## src/rtl/if_stage_pkg.sv

```systemverilog
// Shared definitions for the instruction-fetch stage: reset defaults and FSM state encoding.
package if_stage_pkg;

  localparam logic [31:0] RESET_PC_DEFAULT = 32'h0000_0000;
  localparam logic [31:0] NOP_DEFAULT      = 32'h0000_0000;
  localparam logic [31:0] WORD_MASK        = 32'hFFFF_FFFC;

  typedef enum logic [1:0] {
    IDLE  = 2'd0,
    FETCH = 2'd1,
    HOLD  = 2'd2,
    DRAIN = 2'd3
  } state_e;

endpackage

```

## src/rtl/if_stage_if_id.sv

```systemverilog
// IF/ID pipeline register: flush beats hold, hold beats load; otherwise a bubble is loaded.
module IF_ID_Register
  import if_stage_pkg::*;
#(
  parameter logic [31:0] NOP = NOP_DEFAULT
) (
  input  logic        clock,
  input  logic        reset_n,
  input  logic        load,
  input  logic        flush,
  input  logic        hold,
  input  logic [31:0] instr_in,
  input  logic [31:0] pc4_in,
  output logic [31:0] instr_out,
  output logic [31:0] pc4_out,
  output logic        valid_out
);

  logic [31:0] instr_q, instr_d;
  logic [31:0] pc4_q, pc4_d;
  logic        valid_q, valid_d;

  always_comb begin
    instr_d = NOP;
    pc4_d   = '0;
    valid_d = 1'b0;
    if (!flush) begin
      if (hold) begin
        instr_d = instr_q;
        pc4_d   = pc4_q;
        valid_d = valid_q;
      end else if (load) begin
        instr_d = instr_in;
        pc4_d   = pc4_in;
        valid_d = 1'b1;
      end
    end
  end

  always_ff @(posedge clock or negedge reset_n) begin
    if (!reset_n) begin
      instr_q <= NOP;
      pc4_q   <= '0;
      valid_q <= 1'b0;
    end else begin
      instr_q <= instr_d;
      pc4_q   <= pc4_d;
      valid_q <= valid_d;
    end
  end

  assign instr_out = instr_q;
  assign pc4_out   = pc4_q;
  assign valid_out = valid_q;

endmodule

```

## src/rtl/if_stage.sv

```systemverilog
// Instruction-fetch stage: PC, fetch FSM with req/ack memory handshake, stall hold buffer,
// branch/jump redirect, feeding the IF/ID register.
module if_stage
  import if_stage_pkg::*;
#(
  parameter logic [31:0] RESET_PC = RESET_PC_DEFAULT,
  parameter logic [31:0] NOP      = NOP_DEFAULT
) (
  input  logic        clock,
  input  logic        reset_n,
  output logic        imem_req,
  output logic [31:0] imem_addr,
  input  logic        imem_ack,
  input  logic [31:0] imem_rdata,
  input  logic        stall,
  input  logic        BranchTaken,
  input  logic [31:0] PC_Branch,
  input  logic        Jump,
  input  logic [31:0] PC_Jump,
  output logic [31:0] instruction_out,
  output logic [31:0] PC_plus_four_out,
  output logic        valid_out
);

  state_e      state_q, state_d;
  logic [31:0] pc_q, pc_d;
  logic [31:0] drain_addr_q, drain_addr_d;
  logic [31:0] buf_instr_q, buf_instr_d;
  logic [31:0] buf_pc4_q, buf_pc4_d;

  logic        redirect;
  logic [31:0] target;
  logic [31:0] pc_plus4;
  logic        ifid_load, ifid_flush, ifid_hold;
  logic [31:0] ifid_instr, ifid_pc4;

  assign redirect  = BranchTaken | Jump;
  assign target    = (BranchTaken ? PC_Branch : PC_Jump) & WORD_MASK;
  assign pc_plus4  = pc_q + 32'd4;
  assign imem_req  = (state_q == FETCH) || (state_q == DRAIN);
  // While draining, pc_q already holds the redirect target; the bus keeps the abandoned address.
  assign imem_addr = (state_q == DRAIN) ? drain_addr_q : (pc_q & WORD_MASK);

  always_comb begin
    state_d      = state_q;
    pc_d         = pc_q;
    drain_addr_d = drain_addr_q;
    buf_instr_d  = buf_instr_q;
    buf_pc4_d    = buf_pc4_q;
    ifid_flush   = 1'b0;
    ifid_hold    = 1'b1;
    ifid_load    = 1'b0;
    ifid_instr   = imem_rdata;
    ifid_pc4     = pc_plus4;

    if (redirect) begin
      ifid_flush = 1'b1;
      pc_d       = target;
      case (state_q)
        FETCH: begin
          if (imem_ack) begin
            state_d = FETCH;
          end else begin
            state_d      = DRAIN;
            drain_addr_d = imem_addr;
          end
        end
        DRAIN:   state_d = imem_ack ? FETCH : DRAIN;
        default: state_d = FETCH;
      endcase
    end else begin
      case (state_q)
        IDLE: state_d = FETCH;
        FETCH: begin
          if (imem_ack) begin
            pc_d = pc_plus4;
            if (stall) begin
              buf_instr_d = imem_rdata;
              buf_pc4_d   = pc_plus4;
              state_d     = HOLD;
            end else begin
              ifid_hold = 1'b0;
              ifid_load = 1'b1;
            end
          end else if (!stall) begin
            ifid_hold = 1'b0;
          end
        end
        HOLD: begin
          if (!stall) begin
            ifid_hold  = 1'b0;
            ifid_load  = 1'b1;
            ifid_instr = buf_instr_q;
            ifid_pc4   = buf_pc4_q;
            state_d    = FETCH;
          end
        end
        DRAIN: begin
          if (imem_ack) state_d = FETCH;
        end
        default: state_d = IDLE;
      endcase
    end
  end

  always_ff @(posedge clock or negedge reset_n) begin
    if (!reset_n) begin
      state_q      <= IDLE;
      pc_q         <= RESET_PC & WORD_MASK;
      drain_addr_q <= '0;
      buf_instr_q  <= NOP;
      buf_pc4_q    <= '0;
    end else begin
      state_q      <= state_d;
      pc_q         <= pc_d;
      drain_addr_q <= drain_addr_d;
      buf_instr_q  <= buf_instr_d;
      buf_pc4_q    <= buf_pc4_d;
    end
  end

  IF_ID_Register #(
    .NOP (NOP)
  ) u_if_id (
    .clock     (clock),
    .reset_n   (reset_n),
    .load      (ifid_load),
    .flush     (ifid_flush),
    .hold      (ifid_hold),
    .instr_in  (ifid_instr),
    .pc4_in    (ifid_pc4),
    .instr_out (instruction_out),
    .pc4_out   (PC_plus_four_out),
    .valid_out (valid_out)
  );

endmodule
```

## config.mk

```make
export PLATFORM = ihp-sg13g2
export DESIGN_NAME = if_stage
export DESIGN_NICKNAME = d
export VERILOG_FILES = /design/src/rtl/if_stage_pkg.sv /design/src/rtl/if_stage_if_id.sv /design/src/rtl/if_stage.sv
export SDC_FILE = /design/constraint.sdc
export NUM_CORES = 1
export LEC_CHECK = 0
export BUFFER_PORTS_ARGS = -buffer_cell sg13g2_buf_2
export CAP_MARGIN = 20
export CORE_MARGIN = 20
export CORE_UTILIZATION = 32
export DETAILED_ROUTE_END_ITERATION = 12
export SYNTH_ARGS = -nofsm -noshare
export SYNTH_HDL_FRONTEND = slang
export SYNTH_SLANG_ARGS = --single-unit
export TNS_END_PERCENT = 50
```

## constraint.sdc

```tcl
create_clock -name clock -period 1.74 [get_ports clock]
set_clock_uncertainty 0.15 [all_clocks]
set_input_delay 0.435 -clock clock [delete_from_list [all_inputs] [get_ports clock]]
set_output_delay 0.435 -clock clock [all_outputs]
set_load 0.01 [all_outputs]
```

# Word level (Yosys, flattened, before mapping)
# Index checks and enable logic that the tools add are counted.
[op_classes]
add_sub_neg = 1
magnitude_cmp = 0
n_bitwise = 3
n_reduce_logical = 10
mux = 36
eq_ne = 8
mul = 0
n_shift = 0
div = 0
[ops]
columns = ["operator", "n"]
rows = [
  ["$mux 32", 17],
  ["$add 32x3->32 const B", 1],
  ["$mux 2", 7],
  ["$ne 3x3->1 const B", 4],
  ["$mux 1", 10],
  ["$pmux 2 s4", 1],
  ["$reduce_and 3->1", 2],
  ["$eq 2x2->1 const B", 2],
  ["$reduce_and 4->1", 1],
  ["$reduce_bool 2->1", 2],
  ["$reduce_or 2->1", 2],
  ["$eq 2x1->1 const B", 1],
  ["$logic_not 2->1", 1],
  ["$ne 2x1->1 const B", 1],
  ["$not 1->1", 2],
  ["$pmux 1 s2", 1],
  ["$reduce_and 2->1", 1],
  ["$logic_or 1x1->1", 1],
  ["$or 1x1->1", 1],
]
[word_totals]
romBits = 0
word_cells = 66
out_inout_bits = 98
latchBits = 0
reg_bits = 195
n_memories = 0
mem_bits_rw = 0
inputBits = 102

# Longest topological paths before layout
# Gate-level depths: netlist (run 1).
[depth]
depth_word = 7
mapped_depth = 9
depth_no_buf = 5

# Cells and area by module
# From an unflattened synthesis (run 1), not the netlist that was laid out.
[hier_totals]
cells_unflattened = 1061
hier_area_um2 = 19327.7
[modules_own_cells]
columns = ["mod", "seq_area_each_um2", "cells_per_inst", "area_each_um2", "n_inst"]
rows = [
  ["if_stage", 6270.6, 773, 13701.2, 1],
  ["IF_ID_Register", 3184.3, 288, 5626.5, 1],
]

# Worst setup path after synthesis (run 1)
# Ideal clock, no wire load.
[synth_timing]
path_kind = "input-to-reg"
from = "in BranchTaken"
to = "reg buf_instr_q[7]"
setup_ns = 0.122
t_required_ns = 1.468
n_path_buf = 4
slack_ns = 0.213
t_arrival_ns = 1.255
path_stages = 8
cell_sequence = "buf_1 > nor2_2 > nand2_1 > nor2_1 > buf_2 > buf_4 > buf_4 > mux2_1"
[synth_via]
elab_chain_len = 3
[synth_rtl]
columns = ["item", "line_no", "rtl"]
rows = [
  ["start, declared", "if_stage.sv:16", "input logic BranchTaken,"],
  ["$or 1x1->1", "if_stage.sv:37", "assign redirect = BranchTaken | Jump;"],
  ["$not 1->1 (no line)", "--", ""],
  ["$reduce_and 3->1 (no line)", "--", ""],
  ["end signal, assigned", "if_stage.sv:117", "buf_instr_q <= buf_instr_d;"],
  ["end, declared", "if_stage.sv:28", "logic [31:0] buf_instr_q, buf_instr_d;"],
]
# Every way passes these cells.
# A chain may end at the register's enable or synchronous reset.

# Worst setup path after layout (run 1)
[layout_timing]
from = "reg state_q[1]"
to = "out imem_addr[6]"
[layout_via]
elab_chain_len = 2
[layout_rtl]
columns = ["item", "line_no", "rtl"]
rows = [
  ["start, declared", "if_stage.sv:25", "state_e state_q, state_d;"],
  ["start signal, assigned", "if_stage.sv:114", "state_q <= state_d;"],
  ["$eq 2x2->1", "if_stage.sv:42", "assign imem_addr = (state_q == DRAIN) ? drain_addr_q : (pc_q & WORD_MASK);"],
  ["$mux 32", "if_stage.sv:42", ""],
  ["end, declared", "if_stage.sv:12", "output logic [31:0] imem_addr,"],
]
# Every way passes these cells.

==> out/results.tsv, run 1 <==
metric	value	unit
status	finished, violations left	
violations	fanout limit	
taps	0	
final_cells	1258	
track_usage	0.0683	
drive_above_1_share	0.256	
post-place-ws	82.2	ps
worstSkewPairLatency	370	ps
critPathRequiredTime	1150	ps
place_hpwl	31900	µm
fillCellCount	3229	
dieWidth	275	µm
crit_fanout	8	
yosysTopAreaCell	dfrbpq_1	
synthFlopType	dfrbpq_1	
multiInputGateArea	0.00692	mm²
grt_pass1_vias	8185	
antenna_cells	0	
fin_crit_sh	0.975	
overflow	0	
critical_path_class	reg2out	
min_path_type	in2reg	
core	0.0540	mm²
utilization	0.408	
cts.root.buffer_cell	buf_8	
synthCells	909	
via_per_inst	6.10	
yosys_warnings	1	
wl	39800	µm
yosysTopAreaCellShare	0.537	
ant_nets	0	
cts_num_sinks	193	
clock_path_buffers	3	
numPortBuffers	195	
clkTransAtPathRegs	30	ps
worstPathArrival	1110	ps
first_pass_iters	4	
power-per-cell-area	602	mW/mm²
drtIter0Drc	352	
worst_slew_pin_slew	310	ps
area_growth	25.0	%
timing.setup.tns	0	ps
antenna_found_initial	0	
vias	7680	
cts_buffers	49	
yosys_register_bits	193	
start_util	0.326	
synth.avg_cell_area	19.4	µm²
grt_pass1_wl	58900	µm
synth.area.top_cells	dfrbpq_1 54%, mux2_1 14%, a22oi_1 4.3%	
seq_area_frac_synth	0.537	
fin_ws	43.2	ps
hold_viol_final	0	
grt_setup_unrepaired	yes	
ff_latch_area	0.00946	mm²
setup_viol	0	
p_leak	2170	nW
placementRows	61	
drc	0	
ioPinCount	200	
drv_slew	0	
synth_common_cells	193 x dfrbpq_1, 136 x mux2_1, 70 x a22oi_1	
drv_cap	0	
worst_setup_path_start_kind	flip-flop	
power	13.3	mW
finalCriticalPeriod	1700	ps
syn_nets	1011	
nNetsFinal	1361	
peakVddDrop	0.00764	V
grt_max_degree	17	
fmax	0.589	GHz
drv_fanout	1	
cts_max_level	5	
worstSetupEndpointType	primary output	
dieArea	0.0754	mm²
syn_area	0.0176	mm²
synth_most_common_cell	dfrbpq_1	
die_y	275	µm
ctsHoldBuffers	0	
cts_tree	done	
drt-wirelength-per-cell	31.7	µm
slew_headroom	0.876	
dpl.cell_count	1189	
yosysUniqueCellTypes	31	
place_congestion	0.578	
## layout by cell type (no fill, tap or decap)
cell type	instances
nand3_1	22
and2_1	7
and3_1	7
a22oi_1	70
nor4_1	8
buf_8	62
nor3_1	7
dfrbpq_2	2
o21ai_1	65
a221oi_1	2
xor2_1	20
buf_16	19
nand2_2	1
a21o_1	10
nor2b_1	5
nand2_1	35
inv_1	53
xnor2_1	26
buf_4	8
a21oi_1	44
dfrbpq_1	191
nor2_1	52
buf_1	127
or2_1	3
nor2_2	6
and4_1	5
mux2_1	136
nor3_2	2
nor4_2	2
nand2b_1	7
or3_1	6
nand3b_1	2
nand4_1	26
buf_2	220
## per-layer routing
layer / part of all wire / vias to the layer above / track usage / wire, µm
Metal1: - / 4063 / - / -
Metal2: 0.50 / 3525 / 0.153 / 19800
Metal3: 0.49 / 92 / 0.121 / 19600
Metal4: 0.011 / 0 / 0.00125 / 447
Metal5: 0 / - / 0 / 0
## cells by family after synthesis
logic type / share of synthesized area
AO/OA/AOI/OAI: 0.108
XOR/XNOR: 0.0379
buffers and inverters: 0.0709
flip-flops: 0.537
multiplexers: 0.140
AND/OR/NAND/NOR: 0.106
## flip-flops by register name, summed over array words and instances (netlist names)
signal / flops
buf_instr_q: 32
buf_pc4_q: 32
drain_addr_q: 32
pc_q: 30
state_q: 2
u_if_id.instr_out: 32
u_if_id.pc4_out: 32
u_if_id.valid_out: 1
## path summary, 6_finish.rpt
kind                                 from                     to  slack, ps  cells after the start
max                            state_q[1]           imem_addr[6]         40                      5
min                        imem_rdata[24]        buf_instr_q[24]        100                      2
max reg2reg                    state_q[0]               pc_q[20]        100                      9
min reg2reg                  buf_pc4_q[0]           buf_pc4_q[0]        120                      1
max in group asynchronous         reset_n    u_if_id.pc4_out[21]        820                      3
min in group asynchronous         reset_n  u_if_id.instr_out[28]        270                      2
## power breakdown
part | switching (mW) | internal (mW)
Clock | 1.37 | 2.73
Sequential | 0.292 | 7.11
Combinational | 0.786 | 0.973
Total | 2.45 | 10.8
## area by class of cell
cell class,instances,area share
Clock inverter,1,0.000247
Sequential cell,193,0.429
Multi-Input combinational cell,576,0.314
Inverter,52,0.0129
Timing Repair Buffer,387,0.175
Clock buffer,49,0.0683
## metrics by stage
stage / hold slack, ps / area, µm²
after global routing: 22.6 / 22000
after CTS: 72.7 / 21800
after detailed placement: 116 / 20200
final: 98.4 / 22000
after global placement: 116 / 20200
after floorplan: 105 / 17600
## critical path, stage by stage, from the launching register on
cell and delay (ps):
dfrbpq_2 220, nand2_2 80, buf_2 90, buf_8 90
mux2_1 160, buf_2 100
## what timing repair did
action                                  in CTS  in global routing
endpoints found under the setup margin      30                 30
pin swaps                                    1                  1
setup buffers                                3                 17
gates resized for setup                     15                  9
hold endpoints to repair                     0                  0
(Power assumes the default switching activity.)
==> inputs of run 2 (changes only) <==
--- a/config.mk
+++ b/config.mk
@@ -8,8 +8,9 @@
 export BUFFER_PORTS_ARGS = -buffer_cell sg13g2_buf_2
 export CAP_MARGIN = 20
 export CORE_MARGIN = 20
-export CORE_UTILIZATION = 32
+export CORE_UTILIZATION = 49
 export DETAILED_ROUTE_END_ITERATION = 12
+export PLACE_DENSITY = 0.73
 export SYNTH_ARGS = -nofsm -noshare
 export SYNTH_HDL_FRONTEND = slang
 export SYNTH_SLANG_ARGS = --single-unit
==> run 2 against run 1 <==
Compared with the run above:
- total power decreased by 0.95%
- register-to-register slack about the same
- via count grew 0.63%
- core utilization increased by 21 points
- cell area is 1.9% lower
- non-clock buffer count fell by 21
- first-iteration DRC count increased by 6.8%
- routed wire length down 5.0%
- cell count decreased by 1.7%
- fmax shrank 0.94%
- sequential power about the same
- the flow still finishes with violations (fanout limit)
- highest routed layer unchanged
==> out/results.tsv, run 2 (same netlist as run 1, synthesis figures left out) <==
metric	value	unit
status	finished, violations left	
violations	fanout limit	
drv_fanout	1	
crit_fanout	6	
fin_crit_sh	0.984	
overflow	0	
clock_path_buffers	3	
worstPathArrival	1130	ps
top_usage_layer	Metal2	
critPathRequiredTime	1150	ps
fillCellCount	1722	
nNetsFinal	1340	
ant_nets	0	
cts_num_sinks	193	
hold_path_depth	3	
drc	0	
metal2_length	18600	µm
fmax	0.584	GHz
worst_slew_pin_slew	331	ps
drv_cap	0	
final_common_cell	buf_2	
slew_headroom	0.868	
ioPinCount	200	
antenna_cells	0	
first_pass_iters	4	
core	0.0350	mm²
power	13.1	mW
antenna_found_initial	0	
area_growth	22.6	%
drt-wirelength-per-cell	30.6	µm
rr_worst_depth	8	
ff_latch_area	0.00946	mm²
clkTransAtPathRegs	30	ps
power-per-cell-area	608	mW/mm²
place_hpwl	29700	µm
multiInputGateArea	0.00693	mm²
final_cells	1237	
cts_tree	done	
p_leak	1000	nW
dieWidth	230	µm
grt_util_metal4	0.00192	
layout_common_cells	230 x buf_2, 191 x dfrbpq_1, 136 x mux2_1, 114 x buf_1, 70 x a22oi_1	
grt_setup_unrepaired	yes	
wl	37800	µm
grt_use_metal3	0.163	
critical_path_class	reg2out	
dpl.cell_count	1172	
worstSetupEndpointType	primary output	
cts_buffers	49	
wl_metal4	994	µm
grt_max_degree	17	
drtIter0Drc	376	
track_usage	0.0941	
min_path_type	in2reg	
timing.setup.tns	0	ps
worstSkewPairLatency	370	ps
design_area	0.0216	mm²
setup_viol	0	
whs	97.2	ps
route.metal3.wl	18200	µm
cts.root.buffer_cell	buf_8	
drive_above_1_share	0.255	
ctsHoldBuffers	0	
place_congestion	0.578	
dpl_cell_area	0.0199	mm²
fin_ws	27.1	ps
placementRows	49	
post-place-ws	68.5	ps
dieArea	0.0527	mm²
taps	0	
groute.layer.metal2.usage	0.217	
grt_pass1_vias	8209	
peakVddDrop	0.0144	V
grt_pass1_wl	57100	µm
numPortBuffers	195	
drv_slew	0	
worst_setup_path_start_kind	flip-flop	
finalCriticalPeriod	1710	ps
utilization	0.617	
hold_viol_final	0	
start_util	0.503	
cts_max_level	5	
via_per_inst	6.25	
vias	7728	
die_y	230	µm
## run 2: cell types whose count changed in the layout (fill, tap and decap cells not counted)
| cell | delta |
|---|---|
| buf_8 | -14 |
| buf_1 | -13 |
| buf_2 | +10 |
| buf_4 | -3 |
| buf_16 | -1 |
| nor4_1 | -1 |
| nor4_2 | +1 |
## run 2: repair_timing
action	in CTS	in global routing
setup buffers	4	11
pin swaps	1	0
gates resized for setup	7	6
endpoints found under the setup margin	29	29
## run 2: final timing paths
kind | from | endpoint | slack (ps)
worst max-delay path | state_q[1] | imem_addr[15] | 30
worst min-delay path | PC_Branch[2] | pc_q[2] | 100
worst max register to register | state_q[0] | u_if_id.instr_out[14] | 100
worst min register to register | buf_pc4_q[1] | buf_pc4_q[1] | 120
max in group asynchronous | reset_n | u_if_id.pc4_out[4] | 770
min in group asynchronous | reset_n | drain_addr_q[24] | 210
## run 2: cell type report
cell class / instances / share of cell area
clock inverter: 1 / 0.000252
multi-input combinational: 576 / 0.321
inverter: 52 / 0.0131
timing repair buffer: 366 / 0.159
sequential: 193 / 0.438
clock buffer: 49 / 0.0696
## run 2: per-layer routing
metal,vias to the layer above,part of all wire
Metal5,-,0
Metal4,0,0.026
Metal3,122,0.48
Metal2,3590,0.49
Metal1,4016,-
## run 2: critical path, stage by stage (launching register included)
cell and delay, ps:
dfrbpq_2 190, nand2_2 100, buf_8 120, buf_2 90
mux2_1 160, buf_2 100
## run 2: power breakdown
part           internal, mW  switching, mW
Combinational         0.912          0.753
Sequential             7.11          0.310
Clock                  2.73           1.33
==> inputs of run 3 (changes only) <==
==> constraint.sdc (replaced) <==
create_clock -name clock -period 1.74 [get_ports clock]
set_clock_uncertainty 0.15 [all_clocks]
set_input_delay 0.435 -clock clock [delete_from_list [all_inputs] [get_ports clock]]
set_output_delay 0.435 -clock clock [all_outputs]
set_load 0.05 [all_outputs]
==> run 3 against run 2 <==
Compared with the run above:
- the run still ends with fanout limit unresolved
- sequential share of layout area is 0.90 points lower
- fmax is 0.42% lower
- routed wire length is 0.13% higher
- via count is 0.35% higher
- worst setup slack worse by 7.2 ps
- flip-flop and latch count stayed put
- critical path type unchanged
- sequential power hardly changed
- global-route usage is 0.089 points lower
- core utilization is 1.3 points higher
- non-clock buffer count is 14 higher
- register-to-register slack worse by 50 ps
==> out/results.tsv, run 3 (same netlist as run 1, synthesis figures left out) <==
metric	value	unit
drive_above_1_share	0.250	
placementRows	49	
finalCriticalPeriod	1720	ps
critPathRequiredTime	1150	ps
peakVddDrop	0.0157	V
grt_pass1_vias	8036	
violations	fanout limit	
p_leak	987	nW
vias	7755	
critical_path_class	reg2out	
rr_startpoint	pc_q[7]	
grt_setup_unrepaired	yes	
dpl_cell_area	0.0199	mm²
power-per-cell-area	629	mW/mm²
drt-wirelength-per-cell	30.3	µm
timing.setup.tns	0	ps
grt_max_degree	17	
min_path_type	in2reg	
area_growth	25.2	%
fmax	0.581	GHz
via_per_inst	6.20	
drtIter0Drc	288	
hold_end	pc_q[2]	
setup_viol	0	
min_from	PC_Branch[2]	
die_y	230	µm
final_cells	1251	
drv_fanout	1	
place_hpwl	29900	µm
ioPinCount	200	
cts.root.buffer_cell	buf_8	
grt_pass1_wl	56200	µm
clock_path_buffers	3	
antenna_found_initial	0	
p_sw	2.83	mW
fin_crit_sh	0.989	
drv_cap	0	
power	13.9	mW
final_common_cell	buf_2	
dpl.cell_count	1178	
worst-path-buf-inv	3	
sw_frac_of_total	0.204	
r2r-end	u_if_id.pc4_out[15]	
place_congestion	0.578	
cts_max_level	5	
hold_viol_final	0	
cts_num_sinks	193	
core	0.0350	mm²
overflow	0	
drv_slew	0	
crit_family	buffers and inverters	
layout_common_cells	195 x buf_2, 192 x dfrbpq_1, 134 x buf_1, 131 x mux2_1, 74 x buf_8	
crit_fanout	8	
seqPwrFrac	0.534	
worst_setup_path_start_kind	flip-flop	
nNetsFinal	1354	
track_usage	0.0932	
hold_path_depth	3	
drc	0	
dieArea	0.0527	mm²
antenna_cells	0	
worstPathArrival	1140	ps
first_pass_iters	5	
pwr-share-comb	0.175	
status	finished, violations left	
fillCellCount	1710	
slew_headroom	0.880	
slowest_delay	190	ps
cts_buffers	49	
rr_worst_depth	7	
crit_slowest_cell	dfrbpq_1	
p_int	11.1	mW
worst_slew_pin_slew	301	ps
start_util	0.503	
pwr-share-clk	0.291	
ctsHoldBuffers	0	
wl	37900	µm
dieWidth	230	µm
crit_chain	nand2_2 > buf_8 > buf_2 > mux2_1 > buf_8	
taps	0	
ant_nets	0	
reg2reg_slack	50	ps
numPortBuffers	195	
cts_tree	done	
path_common_cell	buf_8	
worstSetupEndpointType	primary output	
design_area	0.0221	mm²
whs	93.7	ps
clkTransAtPathRegs	30	ps
worstSkewPairLatency	370	ps
==> run 3: worst min-delay path, cell delays in order <==
cell     delay (ps)
buf_2            60
nand2_1          40
o21ai_1          40
==> run 3: worst max-delay path by stage <==
stage / slack (ps) / start / end / cells past startpoint
after global placement: 100 / imem_ack / pc_q[17] / 7
after global routing: -50 / state_q[1] / imem_addr[17] / 5
after detailed placement: 80 / imem_ack / buf_instr_q[21] / 6
after floorplan: 120 / state_q[0] / imem_addr[10] / 4
final: 20 / state_q[0] / imem_addr[17] / 5
after CTS: -10 / state_q[0] / imem_addr[24] / 5
==> run 3: metal layers <==
metal   track usage  up-vias  wire, µm
Metal2        0.214     3574     18800
Metal1            -     4026         -
Metal4      0.00284        0      1030
Metal3        0.161      155     18000
Metal5            0        -         0
==> run 3: area by class of cell <==
class	count	area, µm²	area share
clock buffer	49	1500	0.0682
clock inverter	1	5.44	0.000247
inverter	52	283	0.0128
sequential	193	9460	0.429
timing repair buffer	380	3880	0.176
multi-input combinational	576	6930	0.314
==> run 3: timing repair <==
action,CTS,global route
setup endpoints to repair,27,26
pin swaps,1,1
setup buffers,6,17
gates resized for setup,47,26
==> run 3: stage by stage <==
step,util,setup WS (ps)
after floorplan,-,118
after global placement,0.568,96.8
after detailed placement,0.568,82.2
after CTS,0.621,-12.1
after global routing,0.630,-45.6
final,0.630,19.9
==> run 3: power by group through the flow <==
stage / logic (mW) / clock network (mW) / registers [mW]
after floorplan: 1.41 / 0 / 7.38
after global placement: 1.96 / 0 / 7.43
after detailed placement: 1.99 / 0 / 7.46
after CTS: 2.27 / 4.09 / 7.41
after global routing: 2.59 / 4.29 / 7.48
final: 2.42 / 4.04 / 7.42
